==> src/rtl/addr_pkg.sv <==
// Shared definitions for the addressed register bus.
// - addr_dir_t : transfer direction, also decoded by the bus targets.
// - ADDR_W_DEF / DATA_W_DEF : default address and data widths of the bus.
package addr_pkg;

  localparam int unsigned ADDR_W_DEF = 4;
  localparam int unsigned DATA_W_DEF = 8;

  typedef enum logic [1:0] {
    READ         = 2'b00,
    WRITE        = 2'b01,
    READ_N_WRITE = 2'b10
  } addr_dir_t;

endpackage

==> src/rtl/addr_bus_master.sv <==
// Initiator for the addressed register bus. Accepts one command at a time, broadcasts it as a
// single-cycle read or write enable pulse with the address and write data, waits READ_LATENCY
// cycles for read data, then returns the result on a valid/ready response channel.
//
// Ports
// - clk, rst_n                    : clock, asynchronous active-low reset
// - cmd_valid/cmd_ready           : command handshake (ready only while idle)
// - cmd_addr/cmd_write/cmd_wdata  : command payload
// - rsp_valid/rsp_ready           : response handshake
// - rsp_rdata/rsp_write           : read data (0 for writes), direction echo
// - bus_active_address            : broadcast address, IDLE_ADDR when no transfer is in flight
// - bus_read_enable/bus_write_enable : one-cycle enable pulses, never both high
// - bus_wdata                     : broadcast write data
// - bus_rdata                     : read data from the addressed target
module addr_bus_master
  import addr_pkg::*;
#(
  parameter int unsigned       ADDR_W       = ADDR_W_DEF,
  parameter int unsigned       DATA_W       = DATA_W_DEF,
  parameter int unsigned       READ_LATENCY = 1,
  parameter logic [ADDR_W-1:0] IDLE_ADDR    = '1
) (
  input  logic              clk,
  input  logic              rst_n,
  input  logic              cmd_valid,
  output logic              cmd_ready,
  input  logic [ADDR_W-1:0] cmd_addr,
  input  logic              cmd_write,
  input  logic [DATA_W-1:0] cmd_wdata,
  output logic              rsp_valid,
  input  logic              rsp_ready,
  output logic [DATA_W-1:0] rsp_rdata,
  output logic              rsp_write,
  output logic [ADDR_W-1:0] bus_active_address,
  output logic              bus_read_enable,
  output logic              bus_write_enable,
  output logic [DATA_W-1:0] bus_wdata,
  input  logic [DATA_W-1:0] bus_rdata
);

  localparam int unsigned CNT_W = (READ_LATENCY > 0) ? $clog2(READ_LATENCY + 1) : 1;

  typedef enum logic [1:0] {
    StIdle  = 2'b00,
    StIssue = 2'b01,
    StWait  = 2'b10,
    StResp  = 2'b11
  } state_e;

  state_e            state_q, state_d;
  addr_dir_t         dir_q, dir_d;
  logic [CNT_W-1:0]  cnt_q, cnt_d;
  logic [ADDR_W-1:0] addr_q, addr_d;
  logic [DATA_W-1:0] wdata_q, wdata_d;
  logic              re_q, re_d;
  logic              we_q, we_d;
  logic              cmd_ready_q, cmd_ready_d;
  logic              rsp_valid_q, rsp_valid_d;
  logic [DATA_W-1:0] rsp_rdata_q, rsp_rdata_d;
  logic              rsp_write_q, rsp_write_d;

  always_comb begin
    state_d     = state_q;
    dir_d       = dir_q;
    cnt_d       = cnt_q;
    addr_d      = addr_q;
    wdata_d     = wdata_q;
    // Enables are pulses: they are only ever raised on the transition into StIssue.
    re_d        = 1'b0;
    we_d        = 1'b0;
    cmd_ready_d = cmd_ready_q;
    rsp_valid_d = rsp_valid_q;
    rsp_rdata_d = rsp_rdata_q;
    rsp_write_d = rsp_write_q;

    unique case (state_q)
      StIdle: begin
        if (cmd_valid) begin
          state_d     = StIssue;
          dir_d       = cmd_write ? WRITE : READ;
          addr_d      = cmd_addr;
          wdata_d     = cmd_write ? cmd_wdata : '0;
          we_d        = cmd_write;
          re_d        = ~cmd_write;
          cmd_ready_d = 1'b0;
        end
      end

      StIssue: begin
        if (dir_q == WRITE) begin
          state_d     = StResp;
          rsp_valid_d = 1'b1;
          rsp_rdata_d = '0;
          rsp_write_d = 1'b1;
        end else if (READ_LATENCY == 0) begin
          // Zero-latency targets answer combinationally during the pulse.
          state_d     = StResp;
          rsp_valid_d = 1'b1;
          rsp_rdata_d = bus_rdata;
          rsp_write_d = 1'b0;
        end else begin
          state_d = StWait;
          cnt_d   = CNT_W'(READ_LATENCY - 1);
        end
      end

      StWait: begin
        if (cnt_q == '0) begin
          state_d     = StResp;
          rsp_valid_d = 1'b1;
          rsp_rdata_d = bus_rdata;
          rsp_write_d = 1'b0;
        end else begin
          cnt_d = cnt_q - CNT_W'(1);
        end
      end

      StResp: begin
        if (rsp_ready) begin
          state_d     = StIdle;
          rsp_valid_d = 1'b0;
          cmd_ready_d = 1'b1;
          addr_d      = IDLE_ADDR;
          wdata_d     = '0;
        end
      end

      default: begin
        state_d     = StIdle;
        cmd_ready_d = 1'b1;
        rsp_valid_d = 1'b0;
        addr_d      = IDLE_ADDR;
      end
    endcase
  end

  always_ff @(posedge clk or negedge rst_n) begin
    if (!rst_n) begin
      state_q     <= StIdle;
      dir_q       <= READ;
      cnt_q       <= '0;
      addr_q      <= IDLE_ADDR;
      wdata_q     <= '0;
      re_q        <= 1'b0;
      we_q        <= 1'b0;
      cmd_ready_q <= 1'b1;
      rsp_valid_q <= 1'b0;
      rsp_rdata_q <= '0;
      rsp_write_q <= 1'b0;
    end else begin
      state_q     <= state_d;
      dir_q       <= dir_d;
      cnt_q       <= cnt_d;
      addr_q      <= addr_d;
      wdata_q     <= wdata_d;
      re_q        <= re_d;
      we_q        <= we_d;
      cmd_ready_q <= cmd_ready_d;
      rsp_valid_q <= rsp_valid_d;
      rsp_rdata_q <= rsp_rdata_d;
      rsp_write_q <= rsp_write_d;
    end
  end

  assign cmd_ready          = cmd_ready_q;
  assign rsp_valid          = rsp_valid_q;
  assign rsp_rdata          = rsp_rdata_q;
  assign rsp_write          = rsp_write_q;
  assign bus_active_address = addr_q;
  assign bus_read_enable    = re_q;
  assign bus_write_enable   = we_q;
  assign bus_wdata          = wdata_q;

  // Bus protocol invariants.
  a_one_hot_enable : assert property (@(posedge clk) disable iff (!rst_n)
    !(bus_read_enable && bus_write_enable));
  a_pulse_in_issue : assert property (@(posedge clk) disable iff (!rst_n)
    (bus_read_enable || bus_write_enable) |-> (state_q == StIssue));
  a_ready_in_idle : assert property (@(posedge clk) disable iff (!rst_n)
    cmd_ready |-> (state_q == StIdle));

endmodule

==> config.mk <==
export PLATFORM = asap7
export DESIGN_NAME = addr_bus_master
export DESIGN_NICKNAME = d
export VERILOG_FILES = /design/src/rtl/addr_pkg.sv /design/src/rtl/addr_bus_master.sv
export SDC_FILE = /design/constraint.sdc
export NUM_CORES = 1
export LEC_CHECK = 0
export ABC_AREA = 1
export BUFFER_PORTS_ARGS = -buffer_cell BUFx2_ASAP7_75t_R
export CORE_MARGIN = 0.75
export CORE_UTILIZATION = 29
export CORNER = WC
export DETAILED_ROUTE_END_ITERATION = 16
export PLACE_DENSITY = 0.6
export SETUP_SLACK_MARGIN = 5.0
export SLEW_MARGIN = 20
export SYNTH_ARGS = -nofsm -noshare
export SYNTH_HDL_FRONTEND = slang
export SYNTH_SLANG_ARGS = --single-unit
export TNS_END_PERCENT = 50
==> constraint.sdc <==
# times in ps, capacitances in fF
create_clock -name clk -period 320 [get_ports clk]
set_input_delay 16 -clock clk [delete_from_list [all_inputs] [get_ports clk]]
set_output_delay 16 -clock clk [all_outputs]
set_load 0.5 [all_outputs]
After elaboration in Yosys (flattened, before gate mapping)

Index checks and enable logic that the tools add are counted.

Register bits after elaboration: 30
Bits of input ports: 25
Output and inout bits: 25

Add/sub/neg operators: 1
Eq/ne operators: 9
Multiplexer cells: 32
Bitwise logic cells: 1
Reductions and logical operators: 10

Operators by type and width:

| kind                  | count |
|---|---|
| $mux W8               | 5 |
| $pmux W8 S2           | 2 |
| $mux W1               | 14 |
| $ne A2 B2 Y1 const B  | 5 |
| $reduce_and A3 Y1     | 3 |
| $mux W4               | 2 |
| $pmux W2 S4           | 1 |
| $pmux W4 S2           | 1 |
| $mux W2               | 3 |
| $pmux W1 S2           | 3 |
| $eq A2 B1 Y1 const B  | 2 |
| $eq A2 B2 Y1 const B  | 2 |
| $reduce_and A2 Y1     | 2 |
| $reduce_and A4 Y1     | 1 |
| $reduce_bool A2 Y1    | 2 |
| $pmux W1 S3           | 1 |
| $reduce_bool A3 Y1    | 1 |
| $logic_not A2 Y1      | 1 |
| $not A1 Y1            | 1 |
| $sub A1 B1 Y1 const B | 1 |

Depth between registers and ports, before layout

Gate-level depths: netlist of the first run.

Depth after elaboration: 3
Depth in mapped cells: 6

Least setup slack after synthesis of the first run

No wires, ideal clock.

Kind: flip-flop to flip-flop
Start point: register state_q[0]
End point: register state_q[0]
Setup time: 37.0 ps
Arrival: 303.7 ps
Data required time: 283.0 ps
Setup slack: -20.7 ps
Stages on the path, launching flop included: 7
Path through: DFFASRHQNx1 -> BUFx12f -> INVx1 -> NAND2x1 -> OAI21x1 -> INVx3 -> NAND2x1

Word-level cells in the longest chain between the ends: 3
Elaborated cells between the ends (all ways): 9

Ends and longest elaborated chain:

| what                                                    | RTL line               | source |
|---|---|---|
| start: declaration                                      | addr_bus_master.sv:50  | `state_e state_q, state_d;` |
| start signal: assignment                                | addr_bus_master.sv:139 | `state_q <= StIdle;` |
| start signal: assignment                                | addr_bus_master.sv:151 | `state_q <= state_d;` |
| $eq A2 B2 Y1 / $logic_not A2 Y1 (equally long branches) | addr_bus_master.sv:76  | `unique case (state_q)` |
| $ne A2 B2 Y1 (no line)                                  | --                     |  |
| $reduce_and A3 Y1 (no line)                             | --                     |  |

Parallel ways exist; a longest one is shown, timed or not.
A chain may end at the register's enable or synchronous reset.

Worst setup path in the final report of the first run

Start point: register state_q[0]
End point: register wdata_q[6] (netlist: bus_wdata[6])

Word-level cells in the longest chain between the ends: 3
Elaborated cells between the ends (all ways): 7

Ends and longest elaborated chain:

| what                                                                | RTL line               | source |
|---|---|---|
| $eq A2 B2 Y1 / $logic_not A2 Y1 (equally long branches)             | addr_bus_master.sv:76  |  |
| $ne A2 B2 Y1 (no line) / $reduce_bool A2 Y1 (equally long branches) | --                     |  |
| $reduce_and A3 Y1 (no line)                                         | --                     |  |
| end signal: assignment                                              | addr_bus_master.sv:155 | `wdata_q <= wdata_d;` |
| end: declaration                                                    | addr_bus_master.sv:54  | `logic [DATA_W-1:0] wdata_q, wdata_d;` |

Parallel ways exist; a longest one is shown, timed or not.

==> impl_results.md, run 1 <==
* Final slew viol count at 0
* Clock sink count at 28
* Final Hold Viols at 0
* Grt total ovfl at 0
* Starting Density at 29.50%
* Boundary pin count at 50
* Worst Path Arrival at between 300 and 400 ps
* Proportion of layout cells with a drive suffix above 1 at 50.50%
* Max frequency at ~3.1 GHz
* Gate power share at a little under three fifths
* Final wirelength at about 440 µm
* Mapped Cells at around 150
* Most frequent cells after synthesis: INVx1 (43), DFFASRHQNx1 (28), NOR2x1 (14)
* Net switching fraction of the power at 39.97%
* Clk Latency, worst-skew pair at roughly 78 ps
* Worst vdd ir at between 2 and 3 mV
* Seq pwr share at a little over a third
* Total power at roughly 0.00043 W
* Final setup fails at 1
* First-pass GRT wire length at roughly 720 µm
* Worst path slowest cell: DFFASRHQNx1
* Post-synthesis adder-cell area fraction at 0%
* Mapped Area at about 21 µm²
* Crit. End Element: flop
* Crit-path max FO at 6
* Pwr Density at 12470 mW/mm²
* DIE WIDTH at around 10 µm
* Cell Chain, Critical Path: BUFx3 > NAND3x2 > BUFx6f > NAND3x1 > NAND2x1
* Synth async-reset ratio at 100.0%
* Port bufs at roughly 50
* CTS buffer count at 3
* Clk pwr share at between 7 and 8%
* Combinational family with the most area after synthesis: simple AND/OR/NAND/NOR gates
* Clock transition at path regs at between 70 and 80 ps
* Remaining routing DRC violations at 0
* Leakage at around 340 nW
* N_diodes at 0
* Layout area overhead at 66.22%
* Max-cap violation count at 0
* WP buf/inv at 2
* Power Internal at approximately 0.00026 W
* Antenna-violating nets left at 0
* Worst Max-Slew Pin Slew at ~160 ps
* Post-synth top area share at approximately half
* Die height at 9.996 µm
* # fillers at 385
* Tot GR Track Use at 5.602%
* GR Util M2 at approximately an eighth
* Register area share after synthesis at between 50% and 60%
* Syn_area_per_cell at about 0.14 µm²
* CTS tree: done
* XOR/XNOR Fraction of Synth Area at 0%
* CTS root buf: BUFx2
* Post-synthesis compound-gate area fraction at between 10% and 20%
* Worst Path Required at around 370 ps
* M4 GRT Util at under 10%
* Initial drt markers at 19
* Core Footprint at 70.96 µm²
* Final period util at 100.4%
* Synth Warn # at 1
* Dpl ws at -3.727 ps
* Nets at around 330
* Period minus WS final at 321.3 ps
* Count leader, synth: INVx1
* RePlAce Congestion at roughly 0.54
* GR peak layer: M2
* DP Wirelength at 298 µm
* Crit-path leading delay family: flip-flops
* Die area at between 90 and 100 µm²
* Setup WS post-layout at -1.256 ps
* CTS max path bufs at 2
* Setup Skew at roughly 7.5 ps
* Psw at about 0.00017 W
* GRT M3 Usage at 11.74%
* H-tree Lvls at 1
* Hold slack at ~1.3 ps
* FP Rows at 31
* Synth Register Bits at 28
* Violated checks: setup timing
* Unrepaired setup endpoints after global routing: yes
* Status: complete, but fails checks
* Main flop type after synthesis: DFFASRHQNx1
* Simple-gate share of the synthesized area at between 10% and 20%
* Via Count at about 1800
* Synth area leaders: DFFASRHQNx1 (51%), INVx1 (9.0%), OAI22x1 (6.3%), NAND3x1 (6.1%), NOR2x1 (5.8%)
* Crit path kind: reg -> reg
* Startpoint Class: flop
* Largest net degree at the start of global routing at 24
* Crit path largest cell delay at about 120 ps
* Detailed Routing Iterations Pass 1 at 2
* Yosys top cell by area: DFFASRHQNx1
* Vias per cell at between 4 and 5
* HP Class: in -> reg
* Post-synth cell types at 19
* Drt wl/cell at about 1.2 µm
* Vias in the first global route at 1764
* Reg-to-reg slack, setup at -1 ps
* Slew headroom at between 50% and 60%
area by class of cell:
type / count / area (µm²) / area share [%]
clock inverters: 1 / 0.07290 / 0.2095
repair buffers: 128 / 10.06 / 28.91
well taps: 62 / 1.808 / 5.195
multi-input cells: 65 / 8.515 / 24.47
repair inverters: 1 / 0.07290 / 0.2095
inverters: 47 / 2.216 / 6.368
flip-flops and latches: 28 / 10.61 / 30.50
tie cells: 28 / 1.225 / 3.519
clock buffers: 3 / 0.2187 / 0.6284
stage by stage:
stage | area [µm²] | std cells | setup TNS [ps] | util [%]
CTS | 33.43 | 358 | 0 | 47.11
detailed placement | 28.12 | 290 | -6.033 | 39.63
finish | 34.80 | 363 | -1.256 | 49.04
floorplan | 22.16 | 172 | -166.9 | -
global route | 34.80 | 363 | -67.82 | 49.04
global placement | 28.12 | 290 | 0 | 39.63
cells in the final DEF, fill, tap and decap left out, drive strengths merged:
master / count
BUF: 131
INV: 49
DFFASRHQN: 28
TIEHI: 28
NOR2: 14
NAND2: 12
OAI21: 10
OAI22: 9
NAND3: 9
AOI21: 6
OA21: 2
AND2: 2
AO21: 1
per-layer routing:
metal	vias to the layer above	wire, µm
M1	706	-
M2	930	165
M3	92	223
M4	31	32
M5	0	17
M6	0	0
M7	-	0
state kept, by name, indices dropped and copies added (netlist names):
signal              cells
bus_active_address      4
bus_read_enable         1
bus_wdata               8
bus_write_enable        1
cmd_ready               1
dir_q                   1
rsp_rdata               8
rsp_valid               1
rsp_write               1
state_q                 2
power groups by stage:
| stage | clock network, W | registers [W] | logic, W |
|---|---|---|---|
| after floorplan | 0 | 0.000153 | 0.000139 |
| after global placement | 0 | 0.000156 | 0.000201 |
| after detailed placement | 0 | 0.000156 | 0.000202 |
| after CTS | 0.0000349 | 0.000154 | 0.000224 |
| after global routing | 0.0000367 | 0.000157 | 0.000261 |
| final | 0.0000344 | 0.000154 | 0.000246 |
logic make-up after synthesis:
| group | after synthesis |
|---|---|
| flip-flops | 28 |
| AO/OA/AOI/OAI | 28 |
| other | 1 |
| buffers and inverters | 51 |
| AND/OR/NAND/NOR | 37 |
worst paths after layout:
path                                        start                                end  cells past startpoint
setup / recovery           state_q[0]$_DFFE_PN0P_           bus_wdata[6]$_DFFE_PN0P_                      5
hold / removal                       cmd_wdata[6]           bus_wdata[6]$_DFFE_PN0P_                      6
max in group asynchronous                   rst_n           bus_wdata[3]$_DFFE_PN0P_                      5
setup reg to reg           state_q[0]$_DFFE_PN0P_           bus_wdata[6]$_DFFE_PN0P_                      5
min in group asynchronous                   rst_n  bus_active_address[3]$_DFFE_PN1P_                      5
hold reg to reg             rsp_write$_DFFE_PN0P_              rsp_write$_DFFE_PN0P_                      1
worst reg2reg max path, stage delays in order, from the launching register on:
cell         delay, ps
DFFASRHQNx1        122
BUFx3               47
NAND3x2             35
BUFx6f              49
NAND3x1             24
NAND2x1             20
repair_timing:
action,in CTS,in global routing
setup buffers,5,3
setup endpoints to repair,21,22
hold buffers,59,1
cloned,0,1
pin swaps,9,12
hold endpoints to repair,54,1
gates resized for setup,9,11
No activity file was read; power rests on OpenSTA's default activity.
==> run 2, diff against run 1 <==
--- a/config.mk
+++ b/config.mk
@@ -7,11 +7,13 @@
 export LEC_CHECK = 0
 export ABC_AREA = 1
 export BUFFER_PORTS_ARGS = -buffer_cell BUFx2_ASAP7_75t_R
+export CELL_PAD_IN_SITES_DETAIL_PLACEMENT = 0
+export CELL_PAD_IN_SITES_GLOBAL_PLACEMENT = 1
 export CORE_MARGIN = 0.75
 export CORE_UTILIZATION = 29
 export CORNER = WC
 export DETAILED_ROUTE_END_ITERATION = 16
-export PLACE_DENSITY = 0.6
+export PLACE_DENSITY = 0.71
 export SETUP_SLACK_MARGIN = 5.0
 export SLEW_MARGIN = 20
 export SYNTH_ARGS = -nofsm -noshare
==> impl_results.md, run 2 (synthesized netlist as in run 1, its figures left out) <==
* Final Util at 48.24% (-0.80 points)
* First-pass GRT wire length at 754 µm (+4.1%)
* Reg-to-reg slack, setup at 2 ps (+3 ps)
* Dpl ws at 0.01527 ps (+3.742 ps)
* Final setup fails at 0 (-1)
* Worst Path Arrival at 371 ps (-4 ps)
* Nets at 326 (-0.31%)
* Period minus WS final at 318.4 ps (-2.903 ps)
* Port bufs at 49 (unchanged)
* Final slew viol count at 0 (unchanged)
* Leakage at 331.6 nW (-3.3%)
* WP buf/inv at 4 (+2)
* Cell Chain, Critical Path: BUFx3 > INVx3 > NAND2x2 > OAI21x1 > BUFx6f > INVx4 > AOI21x1
* Die height at 9.996 µm (unchanged)
* Startpoint Class: flop
* Worst Path Required at 372 ps (about the same)
* CTS root buf: BUFx2
* Drt wl/cell at 1.238 µm (+2.6%)
* Final Hold Viols at 0 (unchanged)
* Setup_tns at 0 ps (+1.256 ps)
* Proportion of layout cells with a drive suffix above 1 at 50.33% (-0.17 points)
* Crit-path max FO at 6 (unchanged)
* Detailed Routing Iterations Pass 1 at 2 (unchanged)
* Crit. End Element: flop
* Number of stages on the worst setup path at 7 (+2)
* Worst hold start: rsp_ready
* Initial drt markers at 14 (-5)
* Crit-path leading delay family: flip-flops
* FF-to-FF path depth at 7 (+2)
* Crit path largest cell delay at 121 ps (about the same)
* Placed cell count at 289 (-0.34%)
* H-tree Lvls at 1 (unchanged)
* CTS tree: done
* HP Class: in -> reg
* Layout area overhead at 63.51%
* Starting Density at 29.50% (unchanged)
* Layout Cells excl Fill at 362 (-0.28%)
* Remaining routing DRC violations at 0 (unchanged)
* Worst path slowest cell: DFFASRHQNx1
* Clk Latency, worst-skew pair at 79 ps (about the same)
* Setup Skew at 8.755 ps (+1.222 ps)
* Final period util at 99.49% (-0.91 points)
* CP startpoint: state_q[0]$_DFFE_PN0P_
* M4 wire length at 32 µm (unchanged)
* Crit path to: rsp_valid$_DFFE_PN0P_
* CTS max path bufs at 2 (unchanged)
* Antenna-violating nets left at 0 (unchanged)
* Pwr Density at 12220 mW/mm² (-2.0%)
* Boundary pin count at 50 (unchanged)
* DIE WIDTH at 9.996 µm (unchanged)
* Clock sink count at 28 (unchanged)
* FP Rows at 31 (unchanged)
* DR WL M3 at 218 µm (-2.2%)
* Worst vdd ir at 3.358 mV (+25%)
* Commonest non-fill, non-tap cell in the layout: BUFx2
* Crit path kind: reg -> reg
* Die area at 99.92 µm² (unchanged)
* RR Endpoint: rsp_valid$_DFFE_PN0P_
* RePlAce Congestion at 0.5394 (-0.28%)
* N_diodes at 0 (unchanged)
* Clock transition at path regs at 78 ps (about the same)
* Unrepaired setup endpoints after global routing: yes
* Setup WS post-layout at 1.647 ps (+2.903 ps)
* Via Count at 1778 (+1.1%)
* Tot GR Track Use at 5.935% (+0.33 points)
* Grt total ovfl at 0 (unchanged)
* Vias in the first global route at 1744 (-1.1%)
* Status: finished clean
* Final wirelength at 448 µm (+2.3%)
* Vias per cell at 4.912 (+1.4%)
* Core Footprint at 70.96 µm² (unchanged)
* CTS buffer count at 3 (unchanged)
* Slew headroom at 51.02% (-0.33 points)
* DP Wirelength at 301.6 µm (+1.2%)
* Max frequency at 3.141 GHz (+0.91%)
* Most frequent cells in the layout: BUFx2 (123), INVx1 (42), DFFASRHQNx1 (28), TIEHIx1 (28), NOR2x1 (11)
* Max-cap violation count at 0 (unchanged)
* Reg-to-Reg Start: state_q[0]$_DFFE_PN0P_
* Worst Max-Slew Pin Slew at 156.7 ps (+1.050 ps)
* Largest net degree at the start of global routing at 24 (unchanged)
* Wl on M2 at 181 µm (+9.7%)
==> run 2: changes by cell type in the layout (fill, tap and decap cells not counted) <==
| cell | before | now |
|---|---|---|
| BUFx2 | 117 | 123 |
| BUFx3 | 5 | 2 |
| BUFx6f | 9 | 6 |
| NAND3x1 | 2 | 5 |
| NAND3x2 | 7 | 4 |
| NOR2x1 | 14 | 11 |
| NOR2x2 | 0 | 3 |
| INVx4 | 2 | 1 |
==> run 2: metal layers <==
metal	share of wire [%]	global-route usage [%]	up-vias
M7	0	0	-
M5	3.3	1.631	0
M4	7.1	1.645	29
M6	0	0	0
M3	49	12.24	76
M1	-	-	707
M2	40	13.20	966
==> run 2: cell type report <==
type	instances	area, µm²
fill	429	36.73
sequential	28	10.61
timing repair buffer	128	9.798
multi-input combinational	65	8.296
inverter	47	2.202
tap	62	1.808
tie	28	1.225
clock buffer	3	0.2187
clock inverter	1	0.07290
==> run 2: worst reg2reg max path: stages (launching register included) <==
cell and delay [ps]:
DFFASRHQNx1 121, BUFx3 48, INVx3 17, NAND2x2 14, OAI21x1 24, BUFx6f 39, INVx4 13, AOI21x1 16
==> run 2: timing repair <==
item | in CTS | in global routing
hold buffers | 63 | 0
setup endpoints to repair | 15 | 20
hold endpoints to repair | 52 | 0
pin swaps | 3 | 11
setup buffers | 4 | 2
gates resized for setup | 3 | 11
==> run 2: report_power, final <==
group	internal, W	total (W)	leakage (nW)	switching [W]
sequential	0.000131	0.000154	65.2	0.0000228
combinational	0.000111	0.000230	263	0.000119
clock	0.00000885	0.0000342	3.89	0.0000254
==> run 2: how the worst min path moves through the flow <==
stage	end	depth (start not counted)	slack, ps
detailed placement	rsp_rdata[6]$_DFFE_PN0P_	3	48
floorplan	bus_active_address[0]$_DFFE_PN1P_	0	-27
finish	rsp_valid$_DFFE_PN0P_	5	10
global placement	rsp_rdata[1]$_DFFE_PN0P_	3	48
CTS	state_q[0]$_DFFE_PN0P_	5	9
global route	rsp_valid$_DFFE_PN0P_	5	9
==> run 2: through the flow <==
stage	total power, W	instance area, µm²	hold WS, ps
detailed placement	0.0003566	28.02	47.91
finish	0.0004183	34.23	9.709
global route	0.0004397	34.23	9.082
global placement	0.0003552	28.02	47.79
floorplan	0.0002917	22.16	-26.84
CTS	0.0004085	33.36	8.613
==> run 3, diff against run 2 <==
--- a/config.mk
+++ b/config.mk
@@ -13,7 +13,7 @@
 export CORE_UTILIZATION = 29
 export CORNER = WC
 export DETAILED_ROUTE_END_ITERATION = 16
-export PLACE_DENSITY = 0.71
+export PLACE_DENSITY = 0.69
 export SETUP_SLACK_MARGIN = 5.0
 export SLEW_MARGIN = 20
 export SYNTH_ARGS = -nofsm -noshare
==> constraint.sdc (replaced) <==
# times in ps, capacitances in fF
create_clock -name clk -period 370 [get_ports clk]
set_input_delay 18.5 -clock clk [delete_from_list [all_inputs] [get_ports clk]]
set_output_delay 18.5 -clock clk [all_outputs]
set_load 0.5 [all_outputs]
==> impl_results.md, run 3 (synthesized netlist as in run 1, its figures left out) <==
* Status: finished clean
* CTS max path bufs at 2 (unchanged)
* Final slew viol count at 0 (unchanged)
* HP Class: in -> reg
* Core Footprint at 70.96 µm² (unchanged)
* Tot GR Track Use at 5.263% (-0.67 points)
* Wl on M2 at 163 µm (-9.9%)
* Startpoint Class: flop
* Crit-path max FO at 6 (unchanged)
* Worst Path Required at 424 ps (+52 ps)
* Final Hold Viols at 0 (unchanged)
* Largest net degree at the start of global routing at 24 (unchanged)
* DP Wirelength at 292.9 µm (-2.9%)
* Setup WS post-layout at 20.60 ps (+18.95 ps)
* Port bufs at 49 (unchanged)
* Crit path kind: reg -> reg
* CTS tree: done
* Antenna-violating nets left at 0 (unchanged)
* DIE WIDTH at 9.996 µm (unchanged)
* Remaining routing DRC violations at 0 (unchanged)
* Dpl ws at 23.84 ps (+23.83 ps)
* Pwr Density at 10670 mW/mm² (-13%)
* Clk Latency, worst-skew pair at 76 ps (-3 ps)
* Die area at 99.92 µm² (unchanged)
* Starting Density at 29.50% (unchanged)
* Via Count at 1654 (-7.0%)
* Max-cap violation count at 0 (unchanged)
* First-pass GRT wire length at 667 µm (-12%)
* WP buf/inv at 3 (-1)
* Crit-path leading delay family: buffers and inverters
* Crit path largest cell delay at 107 ps (-14 ps)
* Final period util at 94.43% (-5.1 points)
* Clock sink count at 28 (unchanged)
* Cell Chain, Critical Path: BUFx2 > INVx1 > NAND2x1 > OAI21x1 > BUFx2 > OAI22x1
* Unrepaired setup endpoints after global routing: no
* Leakage at 298.0 nW (-10%)
* Vias in the first global route at 1561 (-10%)
* Layout Cells excl Fill at 342 (-5.5%)
* Post-CTS Resized at 0 (-3)
* Nets at 306 (-6.1%)
* Max frequency at 2.862 GHz (-8.9%)
* Crit. End Element: flop
* FP Rows at 31 (unchanged)
* CTS root buf: BUFx2
* Worst vdd ir at 2.665 mV (-21%)
* M4 wire length at 39 µm (+22%)
* Proportion of layout cells with a drive suffix above 1 at 43.57% (-6.8 points)
* Detailed Routing Iterations Pass 1 at 2 (unchanged)
* Clock transition at path regs at 73 ps (-5 ps)
* Vias per cell at 4.836 (-1.5%)
* Setup_tns at 0 ps (unchanged)
* Die height at 9.996 µm (unchanged)
* Setup Skew at 7.476 ps (-1.279 ps)
* Most frequent cells in the layout: BUFx2 (108), INVx1 (43), DFFASRHQNx1 (28), TIEHIx1 (28), NOR2x1 (14)
* Drt wl/cell at 1.184 µm (-4.3%)
* DR WL M3 at 187 µm (-14%)
* Final wirelength at 405 µm (-9.6%)
* Final Util at 44.77% (-3.5 points)
* Commonest non-fill, non-tap cell in the layout: BUFx2
* Boundary pin count at 50 (unchanged)
* Slew headroom at 51.03% (about the same)
* Worst Path Arrival at 404 ps (+33 ps)
* Grt total ovfl at 0 (unchanged)
* # fillers at 414 (-3.5%)
* Initial drt markers at 4 (-10)
* N_diodes at 0 (unchanged)
* Most common cell on crit path: BUFx2
* Final setup fails at 0 (unchanged)
* Placed cell count at 288 (-0.35%)
* RePlAce Congestion at 0.5373 (-0.39%)
* CTS buffer count at 3 (unchanged)
* Period minus WS final at 349.4 ps (+31.05 ps)
* Layout area overhead at 51.74%
* Worst Max-Slew Pin Slew at 156.7 ps (-0.03583 ps)
* Worst path slowest cell: DFFASRHQNx1
* H-tree Lvls at 1 (unchanged)
==> run 3: changes by cell type in the layout (fill, tap and decap cells not counted), moves of 2 or more <==
cell,before,now
NAND3x1,5,8
NOR2x1,11,14
NAND2x2,3,1
INVx3,4,2
NAND2x1,9,11
BUFx6f,6,2
BUFx2,123,108
NAND3x2,4,1
NOR2x2,3,0
==> run 3: area by class of cell <==
cell class / instances / area, µm² / area share, %
Multi-Input combinational cell: 65 / 7.552 / 23.77
Clock buffer: 4 / 0.3937 / 1.239
Inverter: 47 / 2.143 / 6.746
Tie cell: 28 / 1.225 / 3.855
Timing Repair Buffer: 108 / 8.034 / 25.29
Tap cell: 62 / 1.808 / 5.691
Sequential cell: 28 / 10.61 / 33.41
==> run 3: worst paths after layout <==
check,startpoint,slack [ps],depth (start not counted),endpoint
setup / recovery,state_q[0]$_DFFE_PN0P_,21,6,rsp_rdata[6]$_DFFE_PN0P_
hold / removal,cmd_wdata[5],3,6,bus_wdata[5]$_DFFE_PN0P_
setup reg to reg,state_q[0]$_DFFE_PN0P_,21,6,rsp_rdata[6]$_DFFE_PN0P_
hold reg to reg,rsp_rdata[5]$_DFFE_PN0P_,81,1,rsp_rdata[5]$_DFFE_PN0P_
max in group asynchronous,rst_n,278,5,bus_wdata[4]$_DFFE_PN0P_
min in group asynchronous,rst_n,20,5,bus_active_address[2]$_DFFE_PN1P_
==> run 3: power by group <==
part	internal (W)	leakage, nW	switching, W
registers	0.000114	65.2	0.0000195
logic	0.0000791	227	0.0000922
clock network	0.0000137	6.13	0.0000206
==> run 3: timing repair <==
action / CTS / global route
hold buffers: 46 / 4
setup endpoints to repair: 0 / 0
endpoints found under the hold margin: 53 / 4
setup buffers: 0 / 0
==> run 3: worst reg2reg max path: stages, from the launching register on <==
cell         delay (ps)
DFFASRHQNx1         107
BUFx2                53
INVx1                27
NAND2x1              30
OAI21x1              30
BUFx2                54
OAI22x1              26
==> run 3: metal layers <==
layer / up-vias / GRT usage [%] / share of wire, %
M3: 84 / 10.23 / 46
M1: 669 / - / -
M7: - / 0 / 0
M4: 26 / 1.769 / 9.6
M6: 0 / 0 / 0
M5: 0 / 1.803 / 3.5
M2: 875 / 11.89 / 40
==> run 3: per-stage QoR <==
step,hold slack [ps],total power (W),area [µm²]
after floorplan,-24.34,0.0002518,22.12
after global placement,50.11,0.0003008,27.73
after detailed placement,50.01,0.0003018,27.73
after CTS,0.05228,0.0003423,31.48
after global routing,0.3363,0.0003553,31.77
final,3.076,0.0003390,31.77
